## src/rtl/exc_flow_ctrl.sv

```systemverilog
// exc_flow_ctrl: next-PC selection, trap/interrupt handling and CP0 state
// (SR, Cause, EPC, Count, Compare, PRId) for the single-cycle MIPS core.
module exc_flow_ctrl #(
  parameter logic [31:0] PRID    = 32'h0042_0001,
  parameter logic [31:0] CMP_RST = 32'hFFFF_FFFF
) (
  input  logic        clk,
  input  logic        reset,
  input  logic [31:0] pc,
  input  logic        pc_en,
  input  logic [2:0]  br_sel,
  input  logic        is_eret,
  input  logic        is_syscall,
  input  logic        ri,
  input  logic        ovf,
  input  logic [5:0]  hwint,
  input  logic        cp0_we,
  input  logic [4:0]  cp0_addr,
  input  logic [31:0] cp0_wdata,
  output logic [2:0]  npc_sel,
  output logic [31:0] epc_out,
  output logic [31:0] cp0_rdata,
  output logic        flush
);

  localparam logic [4:0] ADDR_COUNT   = 5'd9;
  localparam logic [4:0] ADDR_COMPARE = 5'd11;
  localparam logic [4:0] ADDR_SR      = 5'd12;
  localparam logic [4:0] ADDR_CAUSE   = 5'd13;
  localparam logic [4:0] ADDR_EPC     = 5'd14;
  localparam logic [4:0] ADDR_PRID    = 5'd15;

  localparam logic [4:0] EXC_INT = 5'd0;
  localparam logic [4:0] EXC_SYS = 5'd8;
  localparam logic [4:0] EXC_RI  = 5'd10;
  localparam logic [4:0] EXC_OVF = 5'd12;

  localparam logic [2:0] NPC_SEQ = 3'b000;
  localparam logic [2:0] NPC_JR  = 3'b011;
  localparam logic [2:0] NPC_EPC = 3'b100;
  localparam logic [2:0] NPC_VEC = 3'b101;

  logic [5:0]  sync1_q, sync1_d, sync2_q, sync2_d;
  logic [7:0]  im_q, im_d;
  logic        exl_q, exl_d, ie_q, ie_d;
  logic [4:0]  exc_code_q, exc_code_d;
  logic [31:0] epc_q, epc_d;
  logic [31:0] count_q, count_d;
  logic [31:0] compare_q, compare_d;
  logic        tip_q, tip_d;

  logic [7:0]  ip;
  logic        int_pend;
  logic        trap;
  logic [4:0]  trap_code;
  logic [2:0]  br_safe;
  logic        wr_en;

  assign epc_out = epc_q;

  // Flow decision: prioritised trap detection, then eret, then the branch request.
  always_comb begin
    ip        = {tip_q, 1'b0, sync2_q};
    int_pend  = ie_q & ~exl_q & (|(ip & im_q));
    br_safe   = (br_sel > NPC_JR) ? NPC_SEQ : br_sel;
    trap      = 1'b0;
    trap_code = EXC_INT;
    if (pc_en) begin
      if (ri) begin
        trap      = 1'b1;
        trap_code = EXC_RI;
      end else if (is_syscall) begin
        trap      = 1'b1;
        trap_code = EXC_SYS;
      end else if (ovf) begin
        trap      = 1'b1;
        trap_code = EXC_OVF;
      end else if (int_pend) begin
        trap      = 1'b1;
        trap_code = EXC_INT;
      end
    end
    flush = trap;
    if (trap) begin
      npc_sel = NPC_VEC;
    end else if (pc_en && is_eret) begin
      npc_sel = NPC_EPC;
    end else begin
      npc_sel = br_safe;
    end
  end

  // CP0 next state: free-running count/timer/synchronisers, then mtc0, trap and eret effects.
  always_comb begin
    wr_en      = cp0_we & pc_en & ~trap;
    sync1_d    = hwint;
    sync2_d    = sync1_q;
    im_d       = im_q;
    exl_d      = exl_q;
    ie_d       = ie_q;
    exc_code_d = exc_code_q;
    epc_d      = epc_q;
    count_d    = count_q + 32'd1;
    compare_d  = compare_q;
    tip_d      = tip_q | (count_q == compare_q);
    if (wr_en) begin
      case (cp0_addr)
        ADDR_COUNT:   count_d = cp0_wdata;
        ADDR_COMPARE: begin
          compare_d = cp0_wdata;
          tip_d     = 1'b0;
        end
        ADDR_SR: begin
          im_d  = cp0_wdata[15:8];
          exl_d = cp0_wdata[1];
          ie_d  = cp0_wdata[0];
        end
        ADDR_EPC:     epc_d = cp0_wdata;
        default:      ;
      endcase
    end
    if (trap) begin
      epc_d      = pc;
      exc_code_d = trap_code;
      exl_d      = 1'b1;
    end else if (pc_en && is_eret) begin
      exl_d = 1'b0;
    end
  end

  // mfc0 read mux; unmapped addresses read as zero.
  always_comb begin
    case (cp0_addr)
      ADDR_COUNT:   cp0_rdata = count_q;
      ADDR_COMPARE: cp0_rdata = compare_q;
      ADDR_SR:      cp0_rdata = {16'b0, im_q, 6'b0, exl_q, ie_q};
      ADDR_CAUSE:   cp0_rdata = {16'b0, ip, 1'b0, exc_code_q, 2'b00};
      ADDR_EPC:     cp0_rdata = epc_q;
      ADDR_PRID:    cp0_rdata = PRID;
      default:      cp0_rdata = 32'd0;
    endcase
  end

  // CP0 state registers with synchronous reset.
  always_ff @(posedge clk) begin
    if (reset) begin
      sync1_q    <= 6'd0;
      sync2_q    <= 6'd0;
      im_q       <= 8'd0;
      exl_q      <= 1'b0;
      ie_q       <= 1'b0;
      exc_code_q <= 5'd0;
      epc_q      <= 32'd0;
      count_q    <= 32'd0;
      compare_q  <= CMP_RST;
      tip_q      <= 1'b0;
    end else begin
      sync1_q    <= sync1_d;
      sync2_q    <= sync2_d;
      im_q       <= im_d;
      exl_q      <= exl_d;
      ie_q       <= ie_d;
      exc_code_q <= exc_code_d;
      epc_q      <= epc_d;
      count_q    <= count_d;
      compare_q  <= compare_d;
      tip_q      <= tip_d;
    end
  end

endmodule

```

## config.mk

```make
export PLATFORM = ihp-sg13g2
export DESIGN_NAME = exc_flow_ctrl
export DESIGN_NICKNAME = d
export VERILOG_FILES = /design/src/rtl/exc_flow_ctrl.sv
export SDC_FILE = /design/constraint.sdc
export NUM_CORES = 1
export LEC_CHECK = 0
export ABC_AREA = 0
export BUFFER_PORTS_ARGS = -buffer_cell sg13g2_buf_2
export CORE_UTILIZATION = 48
export CTS_BUF_LIST = sg13g2_buf_16
export CTS_CLUSTER_DIAMETER = 30
export DETAILED_ROUTE_END_ITERATION = 16
export PLACE_DENSITY = 0.71
export SYNTH_ARGS = -nofsm -noshare
export SYNTH_HDL_FRONTEND = slang
export SYNTH_SLANG_ARGS = --single-unit
```

## constraint.sdc

```tcl
create_clock -name clk -period 1.4 [get_ports clk]
set_input_delay 0.14 -clock clk [delete_from_list [all_inputs] [get_ports clk]]
set_output_delay 0.14 -clock clk [all_outputs]
set_load 0.05 [all_outputs]
```

==> out/qor.yml, run 1 <==
run_status:
  status: "complete, but fails checks"
  violations: "max-fanout violations, negative setup slack"
critical_path:
  path_cells: "a22oi_1, nand4_1, buf_2, buf_8, buf_2, buf_2, a221oi_1, buf_4, nand3_1, a21oi_1"
  startpoint_type: "flop"
  critPathSlowestCell: "dfrbpq_1"
  crit_fanout: 8
  r2r_cells: 10
  critical_path_arrival_ns: 1.70
  cpMostUsedCell: "buf_2"
  r2r_slack_ns: -0.15
  cp.required_ns: 1.55
  rr_endpoint: "im_q[1]"
  cp-startpoint: "sync2_q[0]"
  critPathKind: "reg2reg"
  slowest_delay_ns: 0.19
  cp-end-kind: "flop"
  reg2reg_from: "sync2_q[0]"
sta:
  finalClockSkew_ns: 0.00839
  period_share_pct: 111
  fmax_ghz: 0.645
  drv_slew: 0
  rsz0062_at_grt: "true"
  final.setup.tns_ns: -7.17
  setup_viol: 88
  whs_ns: 0.0354
  period_needed_ns: 1.55
  fin_ws_ns: -0.151
  drv_fanout: 1
  worst_slew_pin_slew_ns: 0.294
  hold_violations: 0
  slew_headroom_pct: 88.3
route:
  wl_per_cell_um: 28.9
  dr_wl_metal4_mm: 2.09
  wl_metal2_mm: 18.6
  ant_nets: 0
  vias: 7362
  drtIter0Drc: 593
  drcViolationCount: 0
  wl_metal3_mm: 15.4
  via_per_inst: 5.88
  finalWirelength_mm: 36.2
  first_pass_iters: 5
yosys:
  ys_top_cells_by_area: "dfrbpq_1 (43%), mux2_1 (14%), xnor2_1 (4.4%)"
  yosys.area_share.xor_xnor_pct: 6.01
  synth.top_cell.area_share_pct: 42.7
  muxShareOfSynthArea_pct: 14.0
  netlist_area_um2: 14000
  ys_ff_latch: 122
  synth-simple-area-share_pct: 19.2
  yosysSeqAreaShare_pct: 42.7
  avgSynthCellArea_um2: 16.7
  synth_compound_area_share_pct: 8.85
  synth.distinct_cells: 36
  synth_top_flop_cell: "dfrbpq_1"
  ys_warn_count: 1
  synthCells: 839
  yosys.area.top_type: "dfrbpq_1"
  synth_comb_area_leader: "simple AND/OR/NAND/NOR gates"
clock_network:
  clkTransAtPathRegs_ns: 0.02
  clock-root-buffer: "buf_16"
  cts_buffers: 49
  cts.htree.levels: 5
  worstSkewPairLatency_ns: 0.29
  numClockSinks: 122
  cts_tree: "built"
  clockBufferDepth: 3
min_path:
  hold_class: "in2reg"
  hold_path.startpoint: "pc[8]"
  worstHoldEndpoint: "epc_out[8]"
  holdPathStages: 3
power_and_ir_drop:
  p_leak_nw: 707
  sequentialPowerShare_pct: 38.3
  comb_power_share_pct: 7.7
  swShare_pct: 18.0
  vdd_ir_drop_max_mv: 15.1
  power_density_nw_per_um2: 616
  clockPowerShare_pct: 54.0
  p_int_w: 0.0102
  p_sw_w: 0.00224
grt:
  grt_pass1_wl_mm: 52.8
  grt_max_degree: 17
  grt_use_total_pct: 11.2
  grt_overflow: 0
  antenna_found_initial: 0
  grt_pass1_vias: 7419
final_layout:
  mostFrequentLayoutCell: "buf_2"
  final_cell_mix: "buf_2 (172), tiehi (122), dfrbpq_1 (117)"
  syn_to_final_growth_pct: 44.1
  diodes: 0
  fin_util_pct: 71.2
  layout-drive-gt1-share_pct: 27.4
  final_cells: 1253
  nNetsFinal: 1335
  fillers: 1227
floorplanning:
  placementRows: 44
  core_um2: 28300
  chipHeight_um: 206
  die-area_um2: 42400
  top_level_ports: 154
  tapCellCount: 0
  initial_core_util_pct: 49.4
  fp.dieW_um: 206
place:
  dp_slack_ns: -0.0481
  post-place-cells: 1171
  io_buffers: 153
  dp_hpwl_mm: 27.3
  finalWeightedCongestion: 0.535
run:
  drv_cap: 0
critical path: cells and delay by family, from the launching register on:
family	cells	cell delay [ns]
AOI/OAI and AO/OA	3	0.39
buffers and inverters	5	0.56
DFF	1	0.19
and+or+nand+nor	2	0.28
power groups by stage:
stage	Sequential [W]	Combinational [W]	Clock (W)
2_1_floorplan	0.00488	0.000396	0
3_3_place_gp	0.00479	0.000790	0
3_5_place_dp	0.00479	0.000796	0
4_1_cts	0.00477	0.000851	0.00675
5_1_grt	0.00478	0.00102	0.00693
6_report	0.00477	0.000959	0.00671
registers in the layout, indices dropped and copies added, names as in the netlist:
| name | flops |
|---|---|
| compare_q | 32 |
| exc_code_q | 3 |
| sync1_q | 6 |
| tip_q | 1 |
| exl_q | 1 |
| im_q | 8 |
| count_q | 32 |
| epc_out | 32 |
| sync2_q | 6 |
| ie_q | 1 |
per-stage QoR:
stage / cell area [um^2] / total power, W
after floorplan: 14900 / 0.00528
after global placement: 16600 / 0.00558
after detailed placement: 16600 / 0.00559
after CTS: 19500 / 0.0124
after global routing: 20200 / 0.0127
final: 20200 / 0.0124
synthesized netlist by cell type, types with 8 or more instances:
cell type and n:
dfrbpq_1 122, mux2_1 107, nor2_1 75, inv_1 46, buf_1 44, xnor2_1 42
nor3_1 41, nand2_1 40, or2_1 33, a22oi_1 31, nand3_1 30, a21oi_1 29
o21ai_1 29, nor2b_1 25, buf_8 24, nand4_1 22, a21o_1 16, xor2_1 16
and2_1 9, buf_2 9, a221oi_1 8
per-layer routing:
metal / vias up / share of wire (%) / track usage [%]
Metal1: 3678 / - / -
Metal2: 3365 / 52 / 27.8
Metal3: 309 / 43 / 17.4
Metal4: 10 / 5.8 / 0.608
Metal5: - / 0.19 / 0
kinds of logic (layout without fill, tap and decap cells):
| group | count (synthesis) | after routing |
|---|---|---|
| AND/OR/NAND/NOR | 304 | 304 |
| buffers and inverters | 129 | 422 |
| flip-flops | 122 | 122 |
| AO/OA/AOI/OAI | 117 | 117 |
| multiplexers | 108 | 108 |
| XOR/XNOR | 58 | 58 |
| other | 1 | 122 |
final cells by class:
| cell class | instances | area, um^2 | area share (%) |
|---|---|---|---|
| clock buffer | 49 | 2220 | 11.0 |
| sequential | 122 | 5990 | 29.6 |
| tie | 122 | 885 | 4.39 |
| multi-input combinational | 587 | 7030 | 34.8 |
| timing repair buffer | 319 | 3750 | 18.6 |
| clock inverter | 6 | 32.7 | 0.162 |
| inverter | 48 | 276 | 1.37 |
how the worst max path moves through the flow:
stage | to | slack [ns] | cells after the start
3_5_place_dp | epc_out[13] | -0.05 | 9
5_1_grt | im_q[1] | -0.22 | 10
3_3_place_gp | epc_out[13] | -0.02 | 9
4_1_cts | npc_sel[1] | -0.11 | 8
6_report | im_q[1] | -0.15 | 10
2_1_floorplan | cp0_rdata[17] | 0.12 | 6
timing repair:
item                                   in CTS  in global routing
pin swaps                                  40                 34
setup buffers                              66                 10
resized for setup                          47                 94
setup endpoints to repair                  65                125
hold buffers                                6                  3
endpoints found under the hold margin       6                  3
Note: power is estimated with default switching activity, not from simulation.
==> inputs of run 2 (changes only) <==
--- a/config.mk
+++ b/config.mk
@@ -12,6 +12,7 @@
 export CTS_CLUSTER_DIAMETER = 30
 export DETAILED_ROUTE_END_ITERATION = 16
 export PLACE_DENSITY = 0.71
+export SETUP_SLACK_MARGIN = 0.05
 export SYNTH_ARGS = -nofsm -noshare
 export SYNTH_HDL_FRONTEND = slang
 export SYNTH_SLANG_ARGS = --single-unit
==> run 2 against run 1 <==
Against the previous run:
- the run still ends with max-fanout violations, negative setup slack unresolved
- via count down 3.2%
- combinational power down 5.5%
- routed wire length down 2.5%
- setup slack worse by 0.0096 ns
- hold slack better by 0.0082 ns
==> out/qor.yml, run 2 (synthesis gave the netlist of run 1 again) <==
run_status:
  status: "complete, but fails checks"
  violations: "max-fanout violations, negative setup slack"
min_path:
  holdPathStages: 3  # unchanged
  worstHoldEndpoint: "epc_out[1]"
  hold_path.startpoint: "pc[1]"
  hold_class: "in2reg"
power_and_ir_drop:
  clockPowerShare_pct: 54.2  # +0.2 points
  power_density_nw_per_um2: 625  # +1.4%
  p_int_w: 0.0102  # -0.28%
  p_leak_nw: 716  # +1.3%
  comb_power_share_pct: 7.3  # -0.4 points
  vdd_ir_drop_max_mv: 14.3  # -5.2%
  sequentialPowerShare_pct: 38.5  # +0.2 points
  swShare_pct: 17.9  # -0.11 points
  p_sw_w: 0.00222  # -1.0%
final_layout:
  multi_input_area_um2: 6870  # -2.3%
  mostFrequentLayoutCell: "buf_2"
  layout-drive-gt1-share_pct: 24.6  # -2.8 points
  syn_to_final_growth_pct: 41.5
  diodes: 0  # unchanged
  nNetsFinal: 1330  # -0.37%
  final_cells: 1248  # -0.40%
  seqCellArea_um2: 5990  # unchanged
  final_cell_mix: "buf_2 (163), tiehi (122), dfrbpq_1 (117)"
  fillers: 1276  # +4.0%
clock_network:
  clock-root-buffer: "buf_16"
  worstSkewPairLatency_ns: 0.29  # about the same
  clkTransAtPathRegs_ns: 0.02  # about the same
  cts.htree.levels: 5  # unchanged
  clockBufferDepth: 3  # unchanged
  cts_tree: "built"
  numClockSinks: 122  # unchanged
  cts_buffers: 49  # unchanged
route:
  vias: 7124  # -3.2%
  ant_nets: 0  # unchanged
  wl_per_cell_um: 28.2  # -2.1%
  via_per_inst: 5.71  # -2.8%
  drcViolationCount: 0  # unchanged
  first_pass_iters: 4  # -1
  finalWirelength_mm: 35.2  # -2.5%
  drtIter0Drc: 551  # -7.1%
floorplanning:
  fp.dieW_um: 206  # unchanged
  top_level_ports: 154  # unchanged
  chipHeight_um: 206  # unchanged
  initial_core_util_pct: 49.4  # unchanged
  placementRows: 44  # unchanged
  core_um2: 28300  # unchanged
  tapCellCount: 0  # unchanged
  die-area_um2: 42400  # unchanged
sta:
  finalClockSkew_ns: 0.00805  # -0.000341 ns
  hold_violations: 0  # unchanged
  whs_ns: 0.0436  # +0.00822 ns
  fmax_ghz: 0.641  # -0.61%
  period_needed_ns: 1.56  # +0.00956 ns
  final.setup.tns_ns: -6.54  # +0.635 ns
  slew_headroom_pct: 88.9  # +0.68 points
  rsz0062_at_grt: "true"
  setup_viol: 76  # -14%
  drv_slew: 0  # unchanged
  period_share_pct: 111  # +0.68 points
  drv_fanout: 1  # unchanged
  fin_ws_ns: -0.160  # -0.00956 ns
  worst_slew_pin_slew_ns: 0.277  # -0.0172 ns
grt:
  antenna_found_initial: 0  # unchanged
  grt_use_total_pct: 11.2  # about the same
  grt_overflow: 0  # unchanged
  grt_max_degree: 17  # unchanged
  grt_pass1_vias: 7404  # -0.20%
  grt_pass1_wl_mm: 52.9  # about the same
critical_path:
  r2r_slack_ns: -0.16  # about the same
  r2r_cells: 9  # -1
  critPathKind: "reg2reg"
  critical_path_arrival_ns: 1.73  # +0.03 ns
  cp-end-kind: "flop"
  startpoint_type: "flop"
  reg2reg_from: "sync2_q[0]"
  cp.required_ns: 1.57  # +0.02 ns
  crit_fanout: 8  # unchanged
  rr_endpoint: "count_q[2]"
run:
  drv_cap: 0  # unchanged
place:
  io_buffers: 153  # unchanged
  post-place-cells: 1171  # unchanged
  finalWeightedCongestion: 0.535  # unchanged
  dp_hpwl_mm: 27.3  # unchanged
## run 2: changes by cell type in the layout (fill, tap and decap cells not counted), sizes merged
| cell | change |
|---|---|
| dlygate4sd3 | -3 |
| buf | -2 |
## run 2: cell type report
type / instances / share of cell area, %
flip-flops and latches: 122 / 30.2
tie cells: 122 / 4.47
inverters: 48 / 1.39
clock inverters: 6 / 0.165
multi-input cells: 587 / 34.7
repair buffers: 314 / 17.9
clock buffers: 49 / 11.2
## run 2: how the worst max path moves through the flow
stage	endpoint	cells past startpoint	start	slack (ns)
6_report	count_q[2]	9	sync2_q[0]	-0.16
5_1_grt	npc_sel[0]	9	im_q[0]	-0.23
4_1_cts	npc_sel[0]	9	sync2_q[1]	-0.13
3_5_place_dp	epc_out[13]	9	sync2_q[0]	-0.05
3_3_place_gp	epc_out[13]	9	sync2_q[0]	-0.02
2_1_floorplan	cp0_rdata[17]	6	cp0_addr[1]	0.12
## run 2: power by group through the flow
stage                     combinational, W  sequential (W)  clock [W]
after detailed placement          0.000796         0.00479          0
after global placement            0.000790         0.00479          0
after CTS                         0.000853         0.00477    0.00675
after floorplan                   0.000396         0.00488          0
final                             0.000906         0.00477    0.00671
after global routing              0.000970         0.00478    0.00693
## run 2: timing repair
item                                    4_1_cts  5_1_grt
endpoints found under the setup margin      100      136
resized for setup                            45       56
hold endpoints to repair                      6        0
pin swaps                                    22       20
setup buffers                                64        7
hold buffers                                  6        0
## run 2: per-stage QoR
step | total power (W) | utilization, % | instance area [um^2] | setup slack (ns)
floorplan | 0.00528 | - | 14900 | 0.119
global placement | 0.00558 | 58.6 | 16600 | -0.0200
detailed placement | 0.00559 | 58.6 | 16600 | -0.0481
CTS | 0.0124 | 68.5 | 19400 | -0.130
global route | 0.0127 | 69.9 | 19800 | -0.230
finish | 0.0124 | 69.9 | 19800 | -0.160
## run 2: layer usage
layer   part of all wire (%)  routed length (um)  vias up  track usage (%)
Metal1                     -                   -     3660                -
Metal2                    52               18400     3239             28.2
Metal3                    43               15100      219             17.3
Metal4                   5.1                1780        6            0.241
Metal5                 0.077                  27        -                0
## run 2: critical path: stages (launching register included)
cell and delay [ns]:
dfrbpq_1 0.19, a22oi_1 0.10, nand4_1 0.20, buf_2 0.14, buf_2 0.09, a221oi_1 0.23, buf_8 0.18, buf_8 0.09
mux2_1 0.15, nor2b_1 0.07
==> inputs of run 3 (changes only) <==
--- a/config.mk
+++ b/config.mk
@@ -11,7 +11,8 @@
 export CTS_BUF_LIST = sg13g2_buf_16
 export CTS_CLUSTER_DIAMETER = 30
 export DETAILED_ROUTE_END_ITERATION = 16
-export PLACE_DENSITY = 0.71
+export HOLD_SLACK_MARGIN = 0.08
+export PLACE_DENSITY = 0.74
 export SETUP_SLACK_MARGIN = 0.05
 export SYNTH_ARGS = -nofsm -noshare
 export SYNTH_HDL_FRONTEND = slang
==> constraint.sdc (replaced) <==
create_clock -name clk -period 1.3 [get_ports clk]
set_input_delay 0.13 -clock clk [delete_from_list [all_inputs] [get_ports clk]]
set_output_delay 0.13 -clock clk [all_outputs]
set_load 0.05 [all_outputs]
==> run 3 against run 2 <==
Against the previous run:
- hold slack improved by 0.065 ns
- register-to-register slack worse by 0.09 ns
- via count is 11% higher
- combinational power increased by 32%
- largest power group unchanged
- the flow still finishes with violations (max-fanout violations, negative setup slack)
- final area increased by 8.8%
- critical endpoint is now compare_q[5]
==> out/qor.yml, run 3 (synthesis gave the netlist of run 1 again) <==
run_status:
  status: "complete, but fails checks"
  violations: "max-fanout violations, negative setup slack"
sta:
  rsz0062_at_grt: "true"
  period_share_pct: 119  # +7.6 points
  fmax_ghz: 0.646  # +0.83%
  whs_ns: 0.109  # +0.0651 ns
  worst_slew_pin_slew_ns: 0.291  # +0.0139 ns
  fin_ws_ns: -0.248  # -0.0872 ns
  hold_violations: 0  # unchanged
  setup_viol: 104  # +37%
  slew_headroom_pct: 88.4  # -0.56 points
  period_needed_ns: 1.55  # -0.0128 ns
  drv_fanout: 1  # unchanged
  drv_slew: 0  # unchanged
  finalClockSkew_ns: 0.0128  # +0.00474 ns
place:
  finalWeightedCongestion: 0.557  # +4.1%
  place_area_um2: 17000  # +2.1%
  dp_slack_ns: -0.103  # -0.0546 ns
  post-place-cells: 1200  # +2.5%
  dp_hpwl_mm: 27.2  # -0.13%
  io_buffers: 153  # unchanged
route:
  finalWirelength_mm: 40.7  # +15%
  drcViolationCount: 0  # unchanged
  first_pass_iters: 5  # +1
  vias: 7934  # +11%
  via_per_inst: 5.96  # +4.4%
  drtIter0Drc: 659  # +20%
  ant_nets: 0  # unchanged
  wl_per_cell_um: 30.6  # +8.3%
clock_network:
  clock-root-buffer: "buf_16"
  clkTransAtPathRegs_ns: 0.02  # about the same
  cts_buffers: 49  # unchanged
  numClockSinks: 122  # unchanged
  cts_tree: "built"
  worstSkewPairLatency_ns: 0.29  # about the same
  clockBufferDepth: 3  # unchanged
  cts.htree.levels: 5  # unchanged
final_layout:
  seqCellArea_um2: 5980  # about the same
  final_cell_mix: "buf_2 (169), tiehi (122), dfrbpq_1 (118)"
  mostFrequentLayoutCell: "buf_2"
  nNetsFinal: 1413  # +6.2%
  syn_to_final_growth_pct: 54.0
  fillers: 1073  # -16%
  layout-drive-gt1-share_pct: 30.1  # +5.5 points
  multi_input_area_um2: 7170  # +4.3%
  final_cells: 1331  # +6.7%
  diodes: 0  # unchanged
  design_area_um2: 21600  # +8.8%
critical_path:
  crit_fanout: 8  # unchanged
  critPathKind: "reg2reg"
  critical_path_arrival_ns: 1.71  # -0.02 ns
  cp-end-kind: "flop"
  reg2reg_from: "sync2_q[3]"
  rr_endpoint: "compare_q[5]"
  r2r_cells: 9  # unchanged
  startpoint_type: "flop"
  cp.required_ns: 1.47  # -0.10 ns
  r2r_slack_ns: -0.25  # -0.09 ns
grt:
  grt_pass1_vias: 7680  # +3.7%
  grt_max_degree: 17  # unchanged
  grt_pass1_wl_mm: 58.0  # +9.8%
  antenna_found_initial: 0  # unchanged
  grt_overflow: 0  # unchanged
  grt_use_total_pct: 12.3  # +1.1 points
floorplanning:
  tapCellCount: 0  # unchanged
  fp.dieW_um: 206  # unchanged
  chipHeight_um: 206  # unchanged
  initial_core_util_pct: 49.4  # unchanged
  die-area_um2: 42400  # unchanged
  placementRows: 44  # unchanged
  top_level_ports: 154  # unchanged
  core_um2: 28300  # unchanged
min_path:
  holdPathStages: 3  # unchanged
  hold_class: "in2reg"
  hold_path.startpoint: "cp0_wdata[12]"
  worstHoldEndpoint: "im_q[4]"
power_and_ir_drop:
  p_leak_nw: 669  # -6.6%
  power_density_nw_per_um2: 631  # +0.94%
  vdd_ir_drop_max_mv: 6.90  # -52%
  finalPower_w: 0.0136  # +9.8%
run:
  drv_cap: 0  # unchanged
[run 3: changes by cell type in the layout (fill, tap and decap cells not counted), sizes merged]
cell         delta
dlygate4sd3    +46
buf            +37
[run 3: worst max-delay path by stage]
| stage | startpoint | to | slack, ns | cells past startpoint |
|---|---|---|---|---|
| final | sync2_q[3] | compare_q[5] | -0.25 | 9 |
| after global routing | im_q[7] | count_q[8] | -0.34 | 9 |
| after CTS | im_q[7] | compare_q[21] | -0.19 | 9 |
| after detailed placement | sync2_q[1] | compare_q[5] | -0.10 | 8 |
| after global placement | sync2_q[5] | compare_q[5] | -0.11 | 8 |
| after floorplan | im_q[5] | npc_sel[0] | 0.05 | 8 |
[run 3: through the flow]
stage	setup TNS, ns	util, %
after CTS	-11.76	74.1
after global routing	-23.91	76.1
after floorplan	0	-
after global placement	-3.79	59.9
after detailed placement	-3.89	59.9
final	-14.28	76.1
[run 3: report_power, final]
part           internal (W)  switching (W)
Sequential          0.00508      0.0000552
Combinational      0.000557       0.000647
Clock               0.00546        0.00180
[run 3: cell type report]
| type | count | share of cell area (%) |
|---|---|---|
| clock buffers | 49 | 10.3 |
| clock inverters | 6 | 0.151 |
| inverters | 48 | 1.25 |
| multi-input cells | 587 | 33.2 |
| flip-flops and latches | 122 | 27.7 |
| tie cells | 122 | 4.11 |
| repair buffers | 397 | 23.2 |
[run 3: critical path, cell delays in order, from the launching register on]
cell and delay (ns):
dfrbpq_1 0.17, a22oi_1 0.10, nand4_1 0.14, buf_2 0.12
buf_2 0.08, a221oi_1 0.21, buf_2 0.19, buf_8 0.12
mux2_1 0.18, or2_1 0.12
[run 3: per-layer routing]
| layer | track usage, % | wire (um) |
|---|---|---|
| Metal5 | 0 | 142 |
| Metal4 | 0.556 | 2780 |
| Metal3 | 17.7 | 16200 |
| Metal2 | 32.6 | 21600 |
[run 3: timing repair]
action / 4_1_cts / 5_1_grt
hold endpoints to repair: 49 / 1
setup buffers: 34 / 16
setup endpoints to repair: 128 / 144
pin swaps: 63 / 25
resized for setup: 110 / 101
hold buffers: 51 / 1
